This run uses the IHP SG13G2 PDK with a modified .lib file. The gates' delay, capacitance and power values were changed, so the results differ from those of the original IHP SG13G2. The other PDK files (.lef, .gds, wire RC) are unchanged.

## config.mk

```make
export PLATFORM = ihp-sg13g2
export DESIGN_NAME = snake_game_ctrl
export DESIGN_NICKNAME = d
export VERILOG_FILES = /design/src/rtl/snake_game_ctrl.sv
export SDC_FILE = /design/constraint.sdc
export NUM_CORES = 1
export LEC_CHECK = 0
export BUFFER_PORTS_ARGS = -buffer_cell sg13g2_buf_2
export CORE_ASPECT_RATIO = 1.2
export CORE_UTILIZATION = 60
export CTS_BUF_LIST = sg13g2_buf_4
export CTS_CLUSTER_DIAMETER = 30
export DETAILED_ROUTE_END_ITERATION = 8
export GPL_ROUTABILITY_DRIVEN = 0
export HOLD_SLACK_MARGIN = 0.08
export LIB_FILES = /design/modified/sg13g2_stdcell_typ_1p20V_25C.lib
export PLACE_DENSITY_LB_ADDON = 0.1
export RECOVER_POWER = 25
export SYNTH_ARGS = -nofsm -noshare
export SYNTH_HDL_FRONTEND = slang
export SYNTH_SLANG_ARGS = --single-unit
```

## constraint.sdc

```tcl
create_clock -name clk50 -period 1.3 [get_ports clk50]
set_input_delay 0.065 -clock clk50 [delete_from_list [all_inputs] [get_ports clk50]]
set_output_delay 0.065 -clock clk50 [all_outputs]
set_load 0.01 [all_outputs]
```

## src/rtl/snake_game_ctrl.sv

```systemverilog
// Snake game controller: start/pause/over FSM, move-tick timer, direction commit, move counter.
// Optional speed-up of the move rate every 16 moves is enabled with `define SNAKE_SPEEDUP_EN.
module snake_game_ctrl #(
  parameter int TICK_DIV  = 12500000,
  parameter int TICK_STEP = 500000,
  parameter int TICK_MIN  = 3125000
) (
  input  logic       clk50,
  input  logic       resetn,
  input  logic       start,
  input  logic       pause,
  input  logic [1:0] dir_req,
  input  logic       dir_req_valid,
  input  logic       game_over,
  output logic       move_tick,
  output logic [1:0] direction,
  output logic [1:0] state,
  output logic       dp_init_n,
  output logic [7:0] moves
);

  localparam int CNT_W = 26;
  localparam logic [CNT_W-1:0] DIV_W = CNT_W'(TICK_DIV);

  typedef enum logic [1:0] {
    ST_IDLE  = 2'd0,
    ST_PLAY  = 2'd1,
    ST_PAUSE = 2'd2,
    ST_OVER  = 2'd3
  } state_e;

  state_e           state_q, state_d;
  logic             start_q, pause_q;
  logic             arm_q;
  logic [CNT_W-1:0] cnt_q, cnt_d;
  logic             move_tick_q, move_tick_d;
  logic [1:0]       direction_q, direction_d;
  logic [1:0]       pend_q, pend_d;
  logic             pend_flag_q, pend_flag_d;
  logic [7:0]       moves_q, moves_d;
  logic             dp_init_n_q, dp_init_n_d;

  logic             start_edge, pause_edge;
  logic             launch, tick_fire, dir_acc;
  logic [CNT_W-1:0] thr_m1;

  // arm_q masks the first cycle after reset so a key held through release is not an edge.
  assign start_edge = arm_q & start & ~start_q;
  assign pause_edge = arm_q & pause & ~pause_q;
  assign launch     = (state_q == ST_IDLE) && start_edge;
  assign tick_fire  = (state_q == ST_PLAY) && !game_over && (cnt_q == thr_m1);
  assign dir_acc    = ((state_q == ST_PLAY) || (state_q == ST_PAUSE)) &&
                      dir_req_valid && (dir_req != ~direction_q);

`ifdef SNAKE_SPEEDUP_EN
  localparam logic [CNT_W-1:0] STEP_W = CNT_W'(TICK_STEP);
  localparam logic [CNT_W-1:0] MIN_W  = CNT_W'(TICK_MIN);

  logic [CNT_W-1:0] thr_q, thr_d;

  always_comb begin
    thr_d = thr_q;
    if (launch) begin
      thr_d = DIV_W;
    end else if (tick_fire && (moves_q != 8'hff) && (moves_q[3:0] == 4'hf)) begin
      thr_d = (thr_q >= MIN_W + STEP_W) ? (thr_q - STEP_W) : MIN_W;
    end
  end

  always_ff @(posedge clk50) begin
    if (!resetn) begin
      thr_q <= DIV_W;
    end else begin
      thr_q <= thr_d;
    end
  end

  assign thr_m1 = thr_q - CNT_W'(1);
`else
  assign thr_m1 = DIV_W - CNT_W'(1);
`endif

  always_comb begin
    state_d = state_q;
    case (state_q)
      ST_IDLE:  if (start_edge) state_d = ST_PLAY;
      ST_PLAY: begin
        if (game_over)       state_d = ST_OVER;
        else if (pause_edge) state_d = ST_PAUSE;
      end
      ST_PAUSE: if (pause_edge) state_d = ST_PLAY;
      ST_OVER:  if (start_edge) state_d = ST_IDLE;
      default:  state_d = ST_IDLE;
    endcase
  end

  always_comb begin
    cnt_d = '0;
    case (state_q)
      ST_PLAY:  cnt_d = (game_over || tick_fire) ? '0 : cnt_q + CNT_W'(1);
      ST_PAUSE: cnt_d = cnt_q;
      default:  cnt_d = '0;
    endcase
  end

  always_comb begin
    move_tick_d = tick_fire;
    dp_init_n_d = (state_d != ST_IDLE);
    moves_d     = moves_q;
    if (launch) begin
      moves_d = '0;
    end else if (tick_fire && (moves_q != 8'hff)) begin
      moves_d = moves_q + 8'd1;
    end
  end

  // A request in the commit cycle is judged against the old direction and waits for the next tick.
  always_comb begin
    direction_d = direction_q;
    pend_d      = pend_q;
    pend_flag_d = pend_flag_q;
    if (launch) begin
      direction_d = 2'd3;
      pend_d      = 2'd0;
      pend_flag_d = 1'b0;
    end else begin
      if (tick_fire) begin
        if (pend_flag_q) direction_d = pend_q;
        pend_flag_d = 1'b0;
      end
      if (dir_acc) begin
        pend_d      = dir_req;
        pend_flag_d = 1'b1;
      end
    end
  end

  always_ff @(posedge clk50) begin
    if (!resetn) begin
      state_q     <= ST_IDLE;
      start_q     <= 1'b0;
      pause_q     <= 1'b0;
      arm_q       <= 1'b0;
      cnt_q       <= '0;
      move_tick_q <= 1'b0;
      direction_q <= 2'd3;
      pend_flag_q <= 1'b0;
      moves_q     <= '0;
      dp_init_n_q <= 1'b0;
    end else begin
      state_q     <= state_d;
      start_q     <= start;
      pause_q     <= pause;
      arm_q       <= 1'b1;
      cnt_q       <= cnt_d;
      move_tick_q <= move_tick_d;
      direction_q <= direction_d;
      pend_flag_q <= pend_flag_d;
      moves_q     <= moves_d;
      dp_init_n_q <= dp_init_n_d;
    end
  end

  always_ff @(posedge clk50) begin
    pend_q <= pend_d;
  end

  assign move_tick = move_tick_q;
  assign direction = direction_q;
  assign state     = state_q;
  assign dp_init_n = dp_init_n_q;
  assign moves     = moves_q;

endmodule

```

## ihp-sg13g2_excerpts/config.mk

```make
# Excerpt of ihp-sg13g2/config.mk
# A value set with ?= is a default, which the design's own settings replace.
export DONT_USE_CELLS += \
sg13g2_lgcp_1 \
sg13g2_sighold \
sg13g2_slgcp_1 \
sg13g2_dfrbp_2
export IO_PLACER_V ?= Metal2
export IO_PLACER_H ?= Metal3
export MIN_ROUTING_LAYER    ?= Metal2
export MAX_ROUTING_LAYER    ?= Metal5
```

## ihp-sg13g2_excerpts/tech.lef

```lef
# Excerpt of ihp-sg13g2/lef/sg13g2_tech.lef
LAYER Metal1
  TYPE ROUTING ;
  DIRECTION HORIZONTAL ;
  PITCH 0.42 ;
  WIDTH 0.16 ;
END Metal1
LAYER Metal2
  TYPE ROUTING ;
  DIRECTION VERTICAL ;
  PITCH 0.48 ;
  WIDTH 0.20 ;
END Metal2
LAYER Metal3
  TYPE ROUTING ;
  DIRECTION HORIZONTAL ;
  PITCH 0.42 ;
  WIDTH 0.20 ;
END Metal3
LAYER Metal4
  TYPE ROUTING ;
  DIRECTION VERTICAL ;
  PITCH 0.48 ;
  WIDTH 0.20 ;
END Metal4
LAYER Metal5
  TYPE ROUTING ;
  DIRECTION HORIZONTAL ;
  PITCH 0.42 ;
  WIDTH 0.20 ;
END Metal5
# Excerpt of ihp-sg13g2/lef/sg13g2_stdcell.lef
SITE CoreSite
  CLASS CORE ;
  SIZE 0.48 BY 3.78 ;
END CoreSite
```

## ihp-sg13g2_excerpts/setRC.tcl

```tcl
# Excerpt of ihp-sg13g2/setRC.tcl
# Resistance in kohm and capacitance in pF, per um of wire. Final timing uses extracted values instead.
set_layer_rc -layer Metal2 -resistance 2.53519E-03 -capacitance 1.69121E-04
set_layer_rc -layer Metal3 -resistance 1.54329E-03 -capacitance 1.82832E-04
set_layer_rc -layer Metal4 -resistance 6.31424E-04 -capacitance 1.66454E-04
set_layer_rc -layer Metal5 -resistance 6.84051E-04 -capacitance 8.57431E-05
set_wire_rc -signal -resistance 2.07259E-03 -capacitance 1.73072E-04
set_wire_rc -clock -resistance 2.48603E-03 -capacitance 1.44812E-04
```

## ihp-sg13g2_excerpts/modified/cells.lib

```liberty
/* Modified .lib (not the original IHP SG13G2 values) */
/* Excerpt of the modified library that the flow read. Cells: for some kinds of gate, the type with
   the most instances after synthesis of the first run. It also covers part of the worst setup path
   after synthesis of the first run. Delay tables are given for some arcs of that path, cut to the
   rows and columns near its slews and loads. Of an arc's conditions, only those that set its delay
   on the path are kept. The other tables are samples, cut to their first index points. Other cells,
   attributes and tables are omitted. */
/* /design/modified/sg13g2_stdcell_typ_1p20V_25C.lib (modified) */
library (sg13g2_stdcell_typ_1p20V_25C) {
  delay_model : table_lookup;
  capacitive_load_unit (1,pf);
  leakage_power_unit : "1pW";
  time_unit : "1ns";
  voltage_unit : "1V";
  nom_voltage : 1.2;
  power_lut_template (POWER_7x7ds1) {
    variable_1 : input_transition_time;
    variable_2 : total_output_net_capacitance;
  }
  lu_table_template (TIMING_DELAY_7x7ds1) {
    variable_1 : input_net_transition;
    variable_2 : total_output_net_capacitance;
  }
  power_lut_template (passive_POWER_7x1ds1) {
    variable_1 : input_transition_time;
  }
  cell (sg13g2_a21oi_1) {
    area : 9.072;
    cell_leakage_power : 107.608;
    pin (Y) {
      direction : "output";
      function : "!((A1*A2)+B1)";
      timing () {
        related_pin : "A1";
        timing_sense : negative_unate;
        timing_type : combinational;
        cell_rise (TIMING_DELAY_7x7ds1) {
          index_1 ("0.0186, 0.0966, 0.174");
          index_2 ("0.001, 0.0234");
          values ( \
            "0.0333062, 0.126879", \
            "0.0515799, 0.149925", \
            "0.061583, 0.169301" \
          );
        }
      }
    }
    pin (A1) {
      direction : "input";
      capacitance : 0.00241114;
    }
    pin (A2) {
      direction : "input";
      capacitance : 0.00243959;
    }
    pin (B1) {
      direction : "input";
      capacitance : 0.00230263;
    }
  }
  cell (sg13g2_and2_1) {
    area : 9.072;
    cell_leakage_power : 126.601;
    pin (X) {
      direction : "output";
      function : "(A*B)";
    }
    pin (A) {
      direction : "input";
      capacitance : 0.00264426;
    }
    pin (B) {
      direction : "input";
      capacitance : 0.00263756;
    }
  }
  cell (sg13g2_and4_1) {
    area : 14.5152;
    pin (X) {
      direction : "output";
      function : "(A*B*C*D)";
      timing () {
        related_pin : "B";
        timing_sense : positive_unate;
        timing_type : combinational;
        cell_rise (TIMING_DELAY_7x7ds1) {
          index_1 ("0.0966, 0.174, 0.3294");
          index_2 ("0.001, 0.0234, 0.039");
          values ( \
            "0.0957981, 0.146732, 0.17445", \
            "0.110142, 0.161967, 0.189797", \
            "0.132423, 0.186049, 0.214093" \
          );
        }
      }
    }
    pin (A) {
      direction : "input";
      capacitance : 0.00246456;
    }
    pin (B) {
      direction : "input";
      capacitance : 0.00259562;
    }
    pin (C) {
      direction : "input";
      capacitance : 0.00259084;
    }
    pin (D) {
      direction : "input";
      capacitance : 0.00259912;
    }
  }
  cell (sg13g2_buf_1) {
    area : 7.2576;
    cell_leakage_power : 79.4282;
    pin (X) {
      direction : "output";
      function : "A";
      timing () {
        related_pin : "A";
        timing_sense : positive_unate;
        timing_type : combinational;
        cell_rise (TIMING_DELAY_7x7ds1) {
          index_1 ("0.0186, 0.0966, 0.174");
          index_2 ("0.001, 0.0234, 0.039");
          values ( \
            "0.0263415, 0.061117, 0.0842122", \
            "0.0439764, 0.0790908, 0.102224", \
            "0.0550076, 0.0905129, 0.113602" \
          );
        }
      }
    }
    pin (A) {
      direction : "input";
      capacitance : 0.00201442;
    }
  }
  cell (sg13g2_dfrbpq_1) {
    area : 48.9888;
    cell_leakage_power : 352.256;
    pin (Q) {
      direction : "output";
      function : "IQ";
      timing () {
        related_pin : "CLK";
        timing_sense : non_unate;
        timing_type : rising_edge;
        cell_fall (TIMING_DELAY_7x7ds1) {
          index_1 ("0.0186, 0.0966, 0.174");
          index_2 ("0.001, 0.0234, 0.039");
          values ( \
            "0.131142, 0.17775, 0.207171", \
            "0.16311, 0.209825, 0.239363", \
            "0.1846, 0.231291, 0.260796" \
          );
        }
      }
    }
    pin (CLK) {
      direction : "input";
      capacitance : 0.00252041;
      internal_power () {
        rise_power (passive_POWER_7x1ds1) {
          index_1 ("0.0186, 0.0966");
          values ( \
            "0.0162388, 0.0156709" \
          );
        }
      }
    }
    pin (D) {
      direction : "input";
      capacitance : 0.00129185;
    }
    pin (RESET_B) {
      direction : "input";
      capacitance : 0.00462886;
    }
    ff (IQ,IQN) {
      clear : "RESET_B'";
      clocked_on : "CLK";
      next_state : "D";
    }
  }
  cell (sg13g2_inv_1) {
    area : 5.4432;
    cell_leakage_power : 63.0032;
    pin (Y) {
      direction : "output";
      function : "!(A)";
      timing () {
        related_pin : "A";
        timing_sense : negative_unate;
        timing_type : combinational;
        cell_rise (TIMING_DELAY_7x7ds1) {
          index_1 ("0.0186, 0.0966, 0.174");
          index_2 ("0.001, 0.0234");
          values ( \
            "0.0156292, 0.0645216", \
            "0.0302734, 0.096808", \
            "0.0375891, 0.122383" \
          );
        }
      }
    }
    pin (A) {
      direction : "input";
      capacitance : 0.00217926;
    }
  }
  cell (sg13g2_mux2_1) {
    area : 18.144;
    cell_leakage_power : 243.876;
    pin (X) {
      direction : "output";
      function : "(!S*A0)+(S*A1)";
      timing () {
        related_pin : "S";
        timing_sense : negative_unate;
        timing_type : combinational;
        when : "(A0 * !A1)";
        cell_fall (TIMING_DELAY_7x7ds1) {
          index_1 ("0.0186, 0.0966");
          index_2 ("0.001, 0.0234, 0.039");
          values ( \
            "0.120588, 0.178075, 0.209506", \
            "0.149633, 0.207057, 0.238594" \
          );
        }
      }
    }
    pin (A0) {
      direction : "input";
      capacitance : 0.0025303;
    }
    pin (A1) {
      direction : "input";
      capacitance : 0.002625;
    }
    pin (S) {
      direction : "input";
      capacitance : 0.00459578;
    }
  }
  cell (sg13g2_nand3_1) {
    area : 9.072;
    cell_leakage_power : 74.1071;
    pin (Y) {
      direction : "output";
      function : "!(A*B*C)";
    }
    pin (A) {
      direction : "input";
      capacitance : 0.00259179;
    }
    pin (B) {
      direction : "input";
      capacitance : 0.00270854;
    }
    pin (C) {
      direction : "input";
      capacitance : 0.00268125;
    }
  }
  cell (sg13g2_nand4_1) {
    area : 10.8864;
    pin (Y) {
      direction : "output";
      function : "!(A*B*C*D)";
      timing () {
        related_pin : "D";
        timing_sense : negative_unate;
        timing_type : combinational;
        cell_fall (TIMING_DELAY_7x7ds1) {
          index_1 ("0.0186, 0.0966, 0.174");
          index_2 ("0.001, 0.0234");
          values ( \
            "0.0837859, 0.263499", \
            "0.109882, 0.292885", \
            "0.127765, 0.31657" \
          );
        }
      }
    }
    pin (A) {
      direction : "input";
      capacitance : 0.00258393;
    }
    pin (B) {
      direction : "input";
      capacitance : 0.00270931;
    }
    pin (C) {
      direction : "input";
      capacitance : 0.00272616;
    }
    pin (D) {
      direction : "input";
      capacitance : 0.00269941;
    }
  }
  cell (sg13g2_nor3_1) {
    area : 9.072;
    cell_leakage_power : 94.1333;
    pin (Y) {
      direction : "output";
      function : "!(A+B+C)";
      internal_power () {
        related_pin : "C";
        rise_power (POWER_7x7ds1) {
          index_1 ("0.0186, 0.0966");
          index_2 ("0.001, 0.0234, 0.039");
          values ( \
            "0.00433988, 0.00481727, 0.00480787", \
            "0.00414266, 0.00450384, 0.00452587" \
          );
        }
      }
    }
    pin (A) {
      direction : "input";
      capacitance : 0.0030712;
    }
    pin (B) {
      direction : "input";
      capacitance : 0.00308271;
    }
    pin (C) {
      direction : "input";
      capacitance : 0.00295674;
    }
  }
  cell (sg13g2_nor4_2) {
    area : 21.7728;
    pin (Y) {
      direction : "output";
      function : "!(A+B+C+D)";
      timing () {
        related_pin : "A";
        timing_sense : negative_unate;
        timing_type : combinational;
        cell_rise (TIMING_DELAY_7x7ds1) {
          index_1 ("0.0186, 0.0966, 0.174");
          index_2 ("0.001, 0.0468");
          values ( \
            "0.0811789, 0.281863", \
            "0.0997618, 0.300848", \
            "0.111919, 0.315107" \
          );
        }
      }
    }
    pin (A) {
      direction : "input";
      capacitance : 0.00587406;
    }
    pin (B) {
      direction : "input";
      capacitance : 0.0058315;
    }
    pin (C) {
      direction : "input";
      capacitance : 0.0057855;
    }
    pin (D) {
      direction : "input";
      capacitance : 0.00564465;
    }
  }
  cell (sg13g2_o21ai_1) {
    area : 9.072;
    cell_leakage_power : 70.9184;
    pin (Y) {
      direction : "output";
      function : "!((A1+A2)*B1)";
      timing () {
        related_pin : "A1";
        timing_sense : negative_unate;
        timing_type : combinational;
        cell_rise (TIMING_DELAY_7x7ds1) {
          index_1 ("0.0186, 0.0966");
          index_2 ("0.001, 0.0234, 0.039");
          values ( \
            "0.0641678, 0.214682, 0.317745", \
            "0.0915344, 0.245791, 0.349125" \
          );
        }
      }
    }
    pin (A1) {
      direction : "input";
      capacitance : 0.00279839;
    }
    pin (A2) {
      direction : "input";
      capacitance : 0.0027727;
    }
    pin (B1) {
      direction : "input";
      capacitance : 0.00266399;
    }
  }
  cell (sg13g2_or4_2) {
    area : 16.3296;
    cell_leakage_power : 120.76;
    pin (X) {
      direction : "output";
      function : "(A+B+C+D)";
      timing () {
        related_pin : "A";
        timing_sense : positive_unate;
        timing_type : combinational;
        cell_rise (TIMING_DELAY_7x7ds1) {
          index_1 ("0.0186, 0.0966, 0.174");
          index_2 ("0.001, 0.0468, 0.078");
          values ( \
            "0.0551776, 0.108869, 0.140362", \
            "0.0874003, 0.141269, 0.172736", \
            "0.110857, 0.166005, 0.197268" \
          );
        }
      }
    }
    pin (A) {
      direction : "input";
      capacitance : 0.00192594;
    }
    pin (B) {
      direction : "input";
      capacitance : 0.00187135;
    }
    pin (C) {
      direction : "input";
      capacitance : 0.00184762;
    }
    pin (D) {
      direction : "input";
      capacitance : 0.00178355;
    }
  }
  cell (sg13g2_tiehi) {
    area : 7.2576;
    cell_leakage_power : 39.4849;
    pin (L_HI) {
      direction : "output";
      function : "1";
    }
  }
  cell (sg13g2_xnor2_1) {
    area : 14.5152;
    cell_leakage_power : 153.866;
    pin (Y) {
      direction : "output";
      function : "!(A^B)";
      timing () {
        related_pin : "A";
        timing_sense : non_unate;
        timing_type : combinational;
        cell_rise (TIMING_DELAY_7x7ds1) {
          index_1 ("0.0186, 0.0966");
          index_2 ("0.001, 0.0234, 0.039");
          values ( \
            "0.0462367, 0.158453, 0.234895", \
            "0.0696471, 0.185796, 0.262547" \
          );
        }
      }
      internal_power () {
        related_pin : "B";
        rise_power (POWER_7x7ds1) {
          index_1 ("0.0186, 0.0966");
          index_2 ("0.001, 0.0234, 0.039");
          values ( \
            "0.00890922, 0.00887219, 0.00867007", \
            "0.00853157, 0.00870813, 0.00866523" \
          );
        }
      }
    }
    pin (A) {
      direction : "input";
      capacitance : 0.00427256;
    }
    pin (B) {
      direction : "input";
      capacitance : 0.00386712;
    }
  }
}
```

The following results are with the modified .lib, not the original.
-- Yosys cells after proc, flatten, opt, wreduce, memory -nomap -nowiden
Cells that the tools add are included.
- $add $sub $neg: 2
- equality and inequality tests: 6
- multiplexer cells: 11
- bitwise gates (word level): 8
- reduce and logical (&&, ||, !) cells: 14
- operators with widths (kind ; count):
    one-hot mux 26 bit (2 select lines) ; 1
    adder 26 x 1 -> 26 bit, second input constant ; 1
    equality test 26 x 24 -> 1 bit, second input constant ; 1
    two-way mux 26 bit ; 1
    two-way mux 2 bit ; 5
    adder 8 x 1 -> 8 bit, second input constant ; 1
    != test 8 bit, second input constant ; 1
    one-hot mux 2 bit (4 select lines) ; 1
    logical AND 1 bit ; 6
    AND 1 bit ; 4
    equality test 2 bit, second input constant ; 2
    nonzero test 2 bit ; 2
    two-way mux 1 bit ; 3
    inverter 1 bit ; 3
    equality test 2 x 1 -> 1 bit, second input constant ; 1
    zero test 2 bit ; 1
    logical OR 1 bit ; 2
    != test 2 bit ; 1
    inverter 2 bit ; 1
    AND reduction 2 bit ; 1
    OR reduction 2 bit ; 1
    zero test 1 bit ; 1
- bits in registers: 46
- input port bits: 8
- output and inout port bits: 14
- logic and storage cells: 52

-- Longest topological paths before layout
Gate-level depths: netlist of the first run.
- word-level depth: 6
- gate-level depth with buffers: 7

-- Worst setup path after synthesis of the first run
Ideal clock, no wire load.
- path kind: flip-flop to flip-flop
- start: reg cnt_q[16]
- end: reg moves_q[1], in the netlist moves[1]
- setup time: 0.102 ns
- arrival: 0.853 ns
- setup slack: 0.345 ns
- stages on the path, launching flop included: 6
- clock period less this slack: 0.955 ns
- cells stage by stage: dfrbpq_1 nor4_2 nand4_1 nor4_2 and4_1 mux2_1
- cells in the longest elaborated chain, start to end: 3
- ends and longest elaborated chain (element ; RTL line ; text):
    start: declaration ; 35 ; logic [CNT_W-1:0] cnt_q, cnt_d;
    start signal: assignment ; 155 ; cnt_q <= cnt_d;
    equality test 26 x 24 -> 1 bit ; 51 ; assign tick_fire = (state_q == ST_PLAY) && !game_over && (cnt_q == thr_m1);
    logical AND 1 bit ; 51 ;
    logical AND 1 bit ; 112 ; end else if (tick_fire && (moves_q != 8'hff)) begin
    end signal: assignment ; 159 ; moves_q <= moves_d;
    end: declaration ; 40 ; logic [7:0] moves_q, moves_d;
Every way passes these cells.
A chain may end at the register's enable or synchronous reset.

-- Final worst setup path of the first run
- start: reg cnt_q[16]
- end: reg cnt_q[3]
- cells in the longest elaborated chain, start to end: 5
- ends and longest elaborated chain (element ; RTL line ; text):
    equality test 26 x 24 -> 1 bit ; 51 ;
    logical AND 1 bit ; 51 ;
    logical OR 1 bit ; 100 ; ST_PLAY: cnt_d = (game_over || tick_fire) ? '0 : cnt_q + CNT_W'(1);
    two-way mux 26 bit ; 100 ;
    one-hot mux 26 bit (2 select lines) ; 99 ; case (state_q)
Every way passes these cells.

-- Use of the excerpt's cells after synthesis of the first run
- cells by type (cell ; count ; area of all instances (µm²)):
    dfrbpq_1 ; 46 ; 2253.5
    nor3_1 ; 32 ; 290.3
    nand3_1 ; 23 ; 208.7
    xnor2_1 ; 16 ; 232.2
    nand4_1 ; 14 ; 152.4
    inv_1 ; 14 ; 76.2
    buf_1 ; 12 ; 87.1
    and2_1 ; 11 ; 99.8
    a21oi_1 ; 10 ; 90.7
    mux2_1 ; 7 ; 127.0
    and4_1 ; 5 ; 72.6
    o21ai_1 ; 4 ; 36.3
    nor4_2 ; 3 ; 65.3
    or4_2 ; 2 ; 32.7
    tiehi ; 1 ; 7.3
    other types (13) ; 72 ; 729.3
    total ; 272 ; 4561.3

-- Worst setup path after synthesis of the first run, arc by arc
Ideal clock, no wire load.
- path kind: flip-flop to flip-flop
- clock arrival at the launching flip-flop: 0.0000 ns
- arcs (cell ; timing arc ; edges ; input transition (ns) ; load (pF) ; cell delay (ns)):
    dfrbpq_1 ; CLK -> Q ; rise -> fall ; 0.0000 ; 0.0154 ; 0.1534
    nor4_2 ; A -> Y ; fall -> rise ; 0.0474 ; 0.0028 ; 0.0960
    nand4_1 ; D -> Y ; rise -> fall ; 0.0664 ; 0.0079 ; 0.1554
    nor4_2 ; A -> Y ; fall -> rise ; 0.1268 ; 0.0233 ; 0.2027
    and4_1 ; B -> X ; rise -> rise ; 0.1867 ; 0.0046 ; 0.1204
    mux2_1 ; S -> X ; rise -> fall ; 0.0291 ; 0.0013 ; 0.1253
- arrival: 0.8532 ns
- required time: 1.1979 ns
- setup slack: 0.3447 ns

The following results are with the modified .lib, not the original.
==> impl_metrics.py, run 1 <==
metrics = {
    "setup_path": {
        "cpPeakStageDelay_ps": 230,
        "crit_slowest_cell": "or4_2",
        "worst_ep_required_time_ps": 1310,
        "worstPathMaxFanout": 8,
        "crit_type": "register to register",
        "cp-end-kind": "register",
        "crit_arrival_ps": 1100,
        "worstPathCellList": "nor4_2 -> nand4_1 -> or4_2 -> a21oi_1 -> buf_2 -> buf_1 -> nor3_1",
        "worst_setup_path_start_kind": "register",
    },
    "clocking": {
        "cts_root_buf": "buf_4",
        "htree_levels": 3,
        "cts_tree": "built",
        "cts_made_buffers": 9,
        "clk_latency_ps": 110,
        "clk_path_buf_depth": 2,
        "clock-sinks": 46,
        "path_clk_slew_ps": 20,
    },
    "routing": {
        "wire_per_inst_microns": 20.4,
        "avgViaCountPerCell": 6.00,
        "drt_iter0_drc": 108,
        "metal4_length_microns": 361,
        "firstDrtPassIters": 4,
        "wl_mm": 7.31,
        "drt-metal2-wl_mm": 4.10,
        "vias": 2148,
        "wl_metal3_mm": 2.82,
        "drc": 0,
        "antenna_left": 0,
    },
    "yosys": {
        "synth_comb_area_leader": "simple AND/OR/NAND/NOR gates",
        "synth_area_sq_mm": 0.00456,
        "netlist_instances": 272,
        "avgSynthCellArea_sq_um": 16.8,
        "synthMuxAreaShare_pct": 2.78,
        "synth-compound-area-share_pct": 5.13,
        "synth-simple-area-share_pct": 31.9,
        "yosys_warnings": 1,
        "synth-xor-area-share_pct": 7.00,
        "ys_types": 28,
        "seq_area_frac_synth_pct": 49.4,
        "ys_ff_latch": 46,
    },
    "timing": {
        "rsz0062_at_grt": "no",
        "hold_viol": 0,
        "holdWs_ps": 94.2,
        "slew_headroom_pct": 87.9,
        "fmax_ghz": 0.915,
        "drv_slew": 0,
        "skew_ps": 2.98,
        "tns_ps": 0,
        "drv_fanout": 0,
        "setup_viol": 0,
        "fin_crit_ps": 1090,
        "post-route-period-util_pct": 84.1,
        "max_slew.worst_pin.slew_ps": 304,
    },
    "grt": {
        "grt_pass1_wl_mm": 12.1,
        "first_global_vias": 2142,
        "antenna_found_initial": 0,
        "gr-total-overflow": 0,
        "track_usage_pct": 7.14,
        "grt_max_degree": 9,
    },
    "floorplanning": {
        "dieWidth_microns": 115,
        "start_util_pct": 63.5,
        "nWellTaps": 0,
        "die_y_microns": 131,
        "core_sq_mm": 0.00719,
        "rows": 24,
        "design.die.area_sq_mm": 0.0150,
        "pin_count": 22,
    },
    "placed_design": {
        "hpwl_mm": 5.60,
        "io_buffer_count": 21,
    },
    "flow_run": {
        "cap_violations": 0,
    },
    "final_layout": {
        "syn_to_final_growth_pct": 15.7,
        "multiInputGateArea_sq_mm": 0.00214,
        "regArea_sq_mm": 0.00225,
        "drive_above_1_share_pct": 5.87,
        "layout_common_cells": "dfrbpq_1 (46), tiehi (46), buf_1 (33), nor3_1 (32), nand3_1 (23)",
        "nNetsFinal": 366,
        "fill_cells": 330,
        "n_antenna_cell": 0,
    },
    "power_and_ir_drop": {
        "p_leak_nw": 101,
        "ir_drop_uv": 6210,
        "p_per_area_mw_per_mm2": 694,
    },
    "status": {
        "status": "complete, no violations",
    },
    "worst_hold_path": {
        "hold_class": "input pin to register",
    },
}
## sequential cells by signal (all words and copies together) (netlist names), 2 cells and up
name       cells
cnt_q         26
moves          8
direction      2
pend_q         2
state          2
## repair_timing
item / in CTS / in global routing
resized for setup: 0 / 0
endpoints found under the hold margin: 2 / 0
setup buffers: 0 / 0
hold buffers: 2 / 0
## critical path: cells and delay by family (launching register included)
family                 cells  cell delay, ps
AOI/OAI and AO/OA          1             120
buffers and inverters      2             160
DFF                        1             170
and+or+nand+nor            4             550
## per-stage QoR
stage               std cells  util (%)  total power, W  area [sq um]  setup slack [ps]
global placement          345      71.4         0.00305          5130               239
finish                    358      73.5         0.00366          5280               207
CTS                       358      73.8         0.00368          5310               215
global route              358      73.5         0.00375          5280               128
detailed placement        345      71.4         0.00305          5130               216
floorplan                 317         -         0.00300          4890               345
## where the power goes
part           internal [W]  switching, W
registers           0.00286    0.00000873
logic             0.0000812     0.0000852
clock network      0.000348      0.000275
total               0.00329      0.000369
## cell type report
class	count	area share [%]
Clock buffer	9	2.48
Clock inverter	2	0.206
Inverter	14	1.44
Multi-Input combinational cell	199	40.5
Sequential cell	46	42.7
Tie cell	46	6.33
Timing Repair Buffer	42	6.36
## synthesized netlist by cell type (all sizes together)
| library cell | instances | area [sq um] |
|---|---|---|
| a21o | 1 | 12.7 |
| a21oi | 10 | 90.7 |
| a221oi | 5 | 72.6 |
| a22oi | 2 | 21.7 |
| and2 | 11 | 99.8 |
| and3 | 5 | 63.5 |
| and4 | 5 | 72.6 |
| buf | 12 | 87.1 |
| dfrbpq | 46 | 2250 |
| inv | 14 | 76.2 |
| mux2 | 7 | 127 |
| nand2 | 11 | 79.8 |
| nand2b | 5 | 45.4 |
| nand3 | 23 | 209 |
| nand3b | 4 | 50.8 |
| nand4 | 14 | 152 |
| nor2 | 16 | 116 |
| nor2b | 3 | 27.2 |
| nor3 | 32 | 290 |
| nor4 | 14 | 185 |
| o21ai | 4 | 36.3 |
| or2 | 2 | 18.1 |
| or4 | 3 | 47.2 |
| tiehi | 1 | 7.26 |
| xnor2 | 16 | 232 |
| xor2 | 6 | 87.1 |
## routing by layer
metal	GRT usage (%)	share of wire [%]	vias to the layer above
Metal1	-	-	1142
Metal2	18.7	56	948
Metal3	10.4	39	55
Metal4	0.151	4.9	3
Metal5	0	0.33	-
## kinds of logic after synthesis
group / Yosys count
flops: 46
mux: 7
other cells: 1
compound gates: 22
buf+inv: 26
xor+xnor: 22
simple gates: 148
## final timing paths
kind                                    end  depth (start not counted)      start  slack [ps]
worst min register to register     moves[3]                          2   moves[3]         250
worst min-delay path            pend_flag_q                          3     resetn          90
worst max register to register     cnt_q[3]                          7  cnt_q[16]         210
worst max-delay path               cnt_q[3]                          7  cnt_q[16]         210
Note: power is estimated with default switching activity, not from simulation.
==> run 2, diff against run 1 <==
ABC_AREA = 1   (was unset)
CORE_UTILIZATION = 55   (was 60)
clock period = 0.9 ns   (was 1.3 ns; I/O delays follow)
The following results are with the modified .lib, not the original.
==> run 2 against run 1 <==
The run now ends with negative setup slack unresolved. Die area is 5.2% higher. Wire length rose by 35%. Worst setup slack worse by 270 ps. Combinational power rose by 57%. Total power rose by 46%. Sequential cell count unchanged. Non-clock buffer count grew 93. Clock-buffer cell count unchanged. Utilization grew 8.6 points.
==> impl_metrics.py, run 2 <==
metrics = {
    "timing": {
        "slew_headroom_pct": 91.7,
        "post-route-period-util_pct": 107,
        "max_slew.worst_pin.slew_ps": 209,
        "hold_viol": 0,
        "drv_fanout": 0,
        "fmax_ghz": 1.04,
        "fin_crit_ps": 962,
        "rsz0062_at_grt": "yes",
        "skew_ps": 2.95,
        "setup_viol": 8,
        "drv_slew": 0,
        "worst_slack_ps": -62.0,
    },
    "setup_path": {
        "cp-end-kind": "register",
        "worstPathMaxFanout": 2,
        "crit_type": "register to register",
        "crit_arrival_ps": 960,
        "worst_setup_path_start_kind": "register",
        "worst_ep_required_time_ps": 900,
    },
    "final_layout": {
        "syn_to_final_growth_pct": 41.9,
        "largest_register_ffs": 26,
        "fill_cells": 333,
        "drive_above_1_share_pct": 27.8,
        "final_cells": 492,
        "n_antenna_cell": 0,
        "nNetsFinal": 500,
        "multiInputGateArea_sq_mm": 0.00214,
        "regMostFlops": "cnt_q",
        "layout_commonest_cell": "buf_1",
        "regArea_sq_mm": 0.00227,
        "final_area_sq_mm": 0.00636,
        "layout_common_cells": "buf_1 (95), nor2_1 (47), tiehi (46), inv_1 (37), dfrbpq_1 (37)",
    },
    "yosys": {
        "netlist_instances": 305,
        "synth_area_sq_mm": 0.00449,
        "netlist.top_cell.by_area": "dfrbpq_1",
        "ys_dominant_reg_cell": "dfrbpq_1",
        "ys_ff_latch": 46,
        "seq_area_frac_synth_pct": 50.2,
        "synth_area_leaders": "dfrbpq_1 (50%), nor2_1 (10%), nor3_1 (7.1%), inv_1 (5.7%), a21oi_1 (5.1%)",
        "avgSynthCellArea_sq_um": 14.7,
        "synth_top_area_share_pct": 50.2,
        "yosys_warnings": 1,
        "synth_common_cells": "nor2_1 (63), inv_1 (47), dfrbpq_1 (46), nor3_1 (35), a21oi_1 (25)",
        "ys_types": 28,
        "synth_most_common_cell": "nor2_1",
    },
    "grt": {
        "grt_max_degree": 9,
        "first_global_vias": 2258,
        "grt_pass1_wl_mm": 13.2,
        "track_usage_pct": 7.53,
        "antenna_found_initial": 0,
        "gr-total-overflow": 0,
    },
    "clocking": {
        "path_clk_slew_ps": 20,
        "cts_tree": "built",
        "clk_path_buf_depth": 2,
        "cts_made_buffers": 9,
        "clk_latency_ps": 110,
        "htree_levels": 3,
        "clock-sinks": 46,
        "cts_root_buf": "buf_4",
    },
    "floorplanning": {
        "pin_count": 22,
        "rows": 25,
        "start_util_pct": 57.8,
        "core_sq_mm": 0.00776,
        "die_y_microns": 134,
        "design.die.area_sq_mm": 0.0157,
        "nWellTaps": 0,
        "dieWidth_microns": 117,
    },
    "placed_design": {
        "dp_cells": 427,
        "place_area_sq_mm": 0.00546,
        "io_buffer_count": 21,
        "hpwl_mm": 6.25,
    },
    "routing": {
        "wl_mm": 9.85,
        "drt_iter0_drc": 172,
        "antenna_left": 0,
        "firstDrtPassIters": 4,
        "wire_per_inst_microns": 20.0,
        "vias": 2671,
        "drc": 0,
        "avgViaCountPerCell": 5.43,
    },
    "worst_hold_path": {
        "hold_class": "input pin to register",
    },
    "flow_run": {
        "cap_violations": 0,
    },
    "power_and_ir_drop": {
        "p_per_area_mw_per_mm2": 841,
        "p_leak_nw": 89.7,
        "ir_drop_uv": 8720,
    },
    "status": {
        "status": "finished with violations",
        "violations": "negative setup slack",
    },
}
[run 2: cell types whose count changed in the layout (fill, tap and decap cells not counted), sizes merged, moves of 10 or more]
| cell | previous run | this run |
|---|---|---|
| nand4 | 14 | 4 |
| nor2 | 16 | 65 |
| buf | 49 | 139 |
| inv | 16 | 54 |
| a21oi | 10 | 25 |
| nand3 | 23 | 4 |
[run 2: layout make-up]
class / instances / share of cell area [%]
sequential: 46 / 35.7
timing repair buffer: 135 / 18.2
clock inverter: 2 / 0.171
inverter: 52 / 5.10
tie: 46 / 5.25
clock buffer: 9 / 2.05
multi-input combinational: 202 / 33.6
[run 2: path summary, 6_finish.rpt]
| kind | startpoint | endpoint | slack (ps) | depth (start not counted) |
|---|---|---|---|---|
| worst min-delay path | dir_req_valid | pend_q[1] | 130 | 5 |
| worst max register to register | cnt_q[11] | cnt_q[11] | -60 | 20 |
| worst min register to register | pend_q[1] | pend_q[1] | 240 | 2 |
| worst max-delay path | cnt_q[11] | cnt_q[11] | -60 | 20 |
[run 2: timing repair]
action / in CTS / in global routing
hold buffers: 5 / 0
pin swaps: 2 / 33
hold endpoints to repair: 5 / 0
endpoints found under the setup margin: 11 / 34
setup buffers: 0 / 50
resized for setup: 10 / 77
[run 2: metal layers]
| layer | global-route usage [%] | vias to the layer above | wire [microns] |
|---|---|---|---|
| Metal1 | - | 1367 | - |
| Metal2 | 22.2 | 1167 | 5740 |
| Metal3 | 9.64 | 135 | 3350 |
| Metal4 | 0 | 2 | 764 |
| Metal5 | 0 | - | 0 |
[run 2: power breakdown]
part / internal [W] / switching [W]
clock: 0.000503 / 0.000419
sequential: 0.00416 / 0.0000131
combinational: 0.000122 / 0.000137
total: 0.00478 / 0.000569
[run 2: stage by stage]
step / util [%] / hold WS [ps] / setup WS, ps / power [W] / TNS (ps)
floorplan: - / 72.4 / 12.4 / 0.00432 / 0
global placement: 70.3 / 105 / -15.6 / 0.00441 / -55.5
detailed placement: 70.3 / 106 / -32.9 / 0.00441 / -101
CTS: 73.7 / 121 / 6.36 / 0.00534 / 0
global route: 82.1 / 125 / -120 / 0.00549 / -1510
finish: 82.1 / 131 / -62.0 / 0.00535 / -153
[run 2: worst max-delay path, stage by stage, from the launching register on]
cell      delay (ps)
dfrbpq_1         170
buf_1             40
buf_1             30
buf_1             30
buf_1             30
buf_1             30
buf_1             40
buf_1             40
buf_1             30
buf_1             30
buf_1             30
buf_1             30
buf_1             30
buf_1             30
buf_1             40
buf_1             30
buf_1             30
buf_1             30
buf_1             30
a21oi_1           20
nor3_1            60
[run 2: cells by family (layout without fill, tap and decap cells)]
| family | after synthesis | count (layout) | synth area share [%] |
|---|---|---|---|
| AO/OA/AOI/OAI | 33 | 33 | 6.91 |
| XOR/XNOR | 8 | 8 | 2.59 |
| buffers and inverters | 56 | 198 | 7.44 |
| flip-flops | 46 | 46 | 50.2 |
| other | 1 | 46 | 0.162 |
| AND/OR/NAND/NOR | 161 | 161 | 32.7 |
==> run 3, diff against run 2 <==
CORE_UTILIZATION = 60   (was 55)
clock period = 1.1 ns   (was 0.9 ns; I/O delays follow)
The following results are with the modified .lib, not the original.
==> run 3 against run 2 <==
The run now ends clean. Critical endpoint is now cnt_q[23]. Total power decreased by 19%. Critical path depth decreased by 9. Wire length is 24% lower.
==> impl_metrics.py, run 3 (synthesis gave the netlist of run 2 again) <==
metrics = {
    "floorplanning": {
        "design.die.area_sq_mm": 0.0148,
        "pin_count": 22,
        "die_y_microns": 130,
        "rows": 24,
        "nWellTaps": 0,
        "start_util_pct": 63.2,
        "dieWidth_microns": 114,
        "core_sq_mm": 0.00710,
    },
    "placed_design": {
        "io_buffer_count": 21,
        "hpwl_mm": 5.86,
        "dp_cells": 381,
        "place_area_sq_mm": 0.00507,
    },
    "timing": {
        "skew_ps": 2.96,
        "fin_crit_ps": 1040,
        "setup_viol": 0,
        "tns_ps": 0,
        "slew_headroom_pct": 90.4,
        "max_slew.worst_pin.slew_ps": 242,
        "post-route-period-util_pct": 94.4,
        "drv_slew": 0,
        "hold_viol": 0,
        "fmax_ghz": 0.963,
        "drv_fanout": 0,
    },
    "final_layout": {
        "largest_register_ffs": 26,
        "final_cells": 401,
        "nNetsFinal": 409,
        "syn_to_final_growth_pct": 18.3,
        "n_antenna_cell": 0,
        "drive_above_1_share_pct": 11.0,
        "regMostFlops": "cnt_q",
        "utilization_pct": 74.8,
        "layout_common_cells": "nor2_1 (62), inv_1 (48), dfrbpq_1 (46), tiehi (46), nor3_1 (35)",
        "final_area_sq_mm": 0.00531,
        "layout_commonest_cell": "nor2_1",
    },
    "setup_path": {
        "crit_arrival_ps": 1050,
        "timing.rr.start": "cnt_q[5]",
        "cp-end-kind": "register",
        "crit_type": "register to register",
        "worst_ep_required_time_ps": 1110,
        "worstPathMaxFanout": 5,
        "worst_setup_path_start_kind": "register",
        "setup.worst_path.start": "cnt_q[5]",
    },
    "routing": {
        "wire_per_inst_microns": 18.8,
        "firstDrtPassIters": 4,
        "vias": 2167,
        "antenna_left": 0,
        "drt_iter0_drc": 153,
        "avgViaCountPerCell": 5.40,
        "drc": 0,
        "wl_mm": 7.53,
    },
    "power_and_ir_drop": {
        "p_per_area_mw_per_mm2": 817,
        "ir_drop_uv": 4530,
        "finalPower_w": 0.00433,
        "p_leak_nw": 97.6,
    },
    "status": {
        "status": "complete, no violations",
    },
    "worst_hold_path": {
        "hp-start": "dir_req_valid",
        "hold_class": "input pin to register",
    },
    "clocking": {
        "clk_path_buf_depth": 2,
        "clock-sinks": 46,
        "clk_latency_ps": 110,
        "path_clk_slew_ps": 20,
        "cts_made_buffers": 9,
        "cts_root_buf": "buf_4",
        "htree_levels": 3,
        "cts_tree": "built",
    },
    "grt": {
        "first_global_vias": 2111,
        "track_usage_pct": 7.41,
        "grt_pass1_wl_mm": 12.4,
        "grt_max_degree": 9,
        "antenna_found_initial": 0,
        "gr-total-overflow": 0,
    },
    "flow_run": {
        "cap_violations": 0,
    },
}
## run 3: critical path: stages (launching register included)
cell and delay (ps):
dfrbpq_1 190, nand2_2 60, nor2_1 60, nand2_2 110, nor4_2 110, buf_2 60
nand2_2 80, nor3_2 80, buf_2 60, nand2_2 50, nor3_2 50, nor3_1 30
## run 3: final timing paths
check / to / slack [ps] / depth (start not counted)
worst min-delay path: pend_q[1] / 140 / 5
worst min register to register: cnt_q[11] / 230 / 2
worst max register to register: cnt_q[23] / 60 / 11
worst max-delay path: cnt_q[23] / 60 / 11
## run 3: power breakdown
part           switching (W)  total [W]  internal, W
clock network       0.000338   0.000750     0.000412
logic              0.0000974   0.000172    0.0000747
registers          0.0000138    0.00341      0.00340
## run 3: metrics by stage
step           setup WS [ps]  hold WS, ps
6_report                61.6          143
5_1_grt                -3.08          150
4_1_cts                 42.0          135
3_5_place_dp            56.9          118
3_3_place_gp            89.3          119
2_1_floorplan            212         82.4
## run 3: layout make-up
type                    count  area [sq um]
inverters                  52           298
tie cells                  46           334
repair buffers             44           383
clock inverters             2          10.9
clock buffers               9           131
flip-flops and latches     46          2250
multi-input cells         202          1900
fillers                   335          1790
## run 3: per-layer routing
metal,GRT usage [%],wire [microns],vias to the layer above
Metal5,0,0,-
Metal4,0,424,0
Metal1,-,-,1183
Metal3,10.5,2880,65
Metal2,20.0,4230,919
## run 3: repair_timing
item | CTS | global route
hold endpoints to repair | 5 | 0
resized for setup | 0 | 3
hold buffers | 5 | 0
endpoints found under the setup margin | 0 | 12
setup buffers | 0 | 4
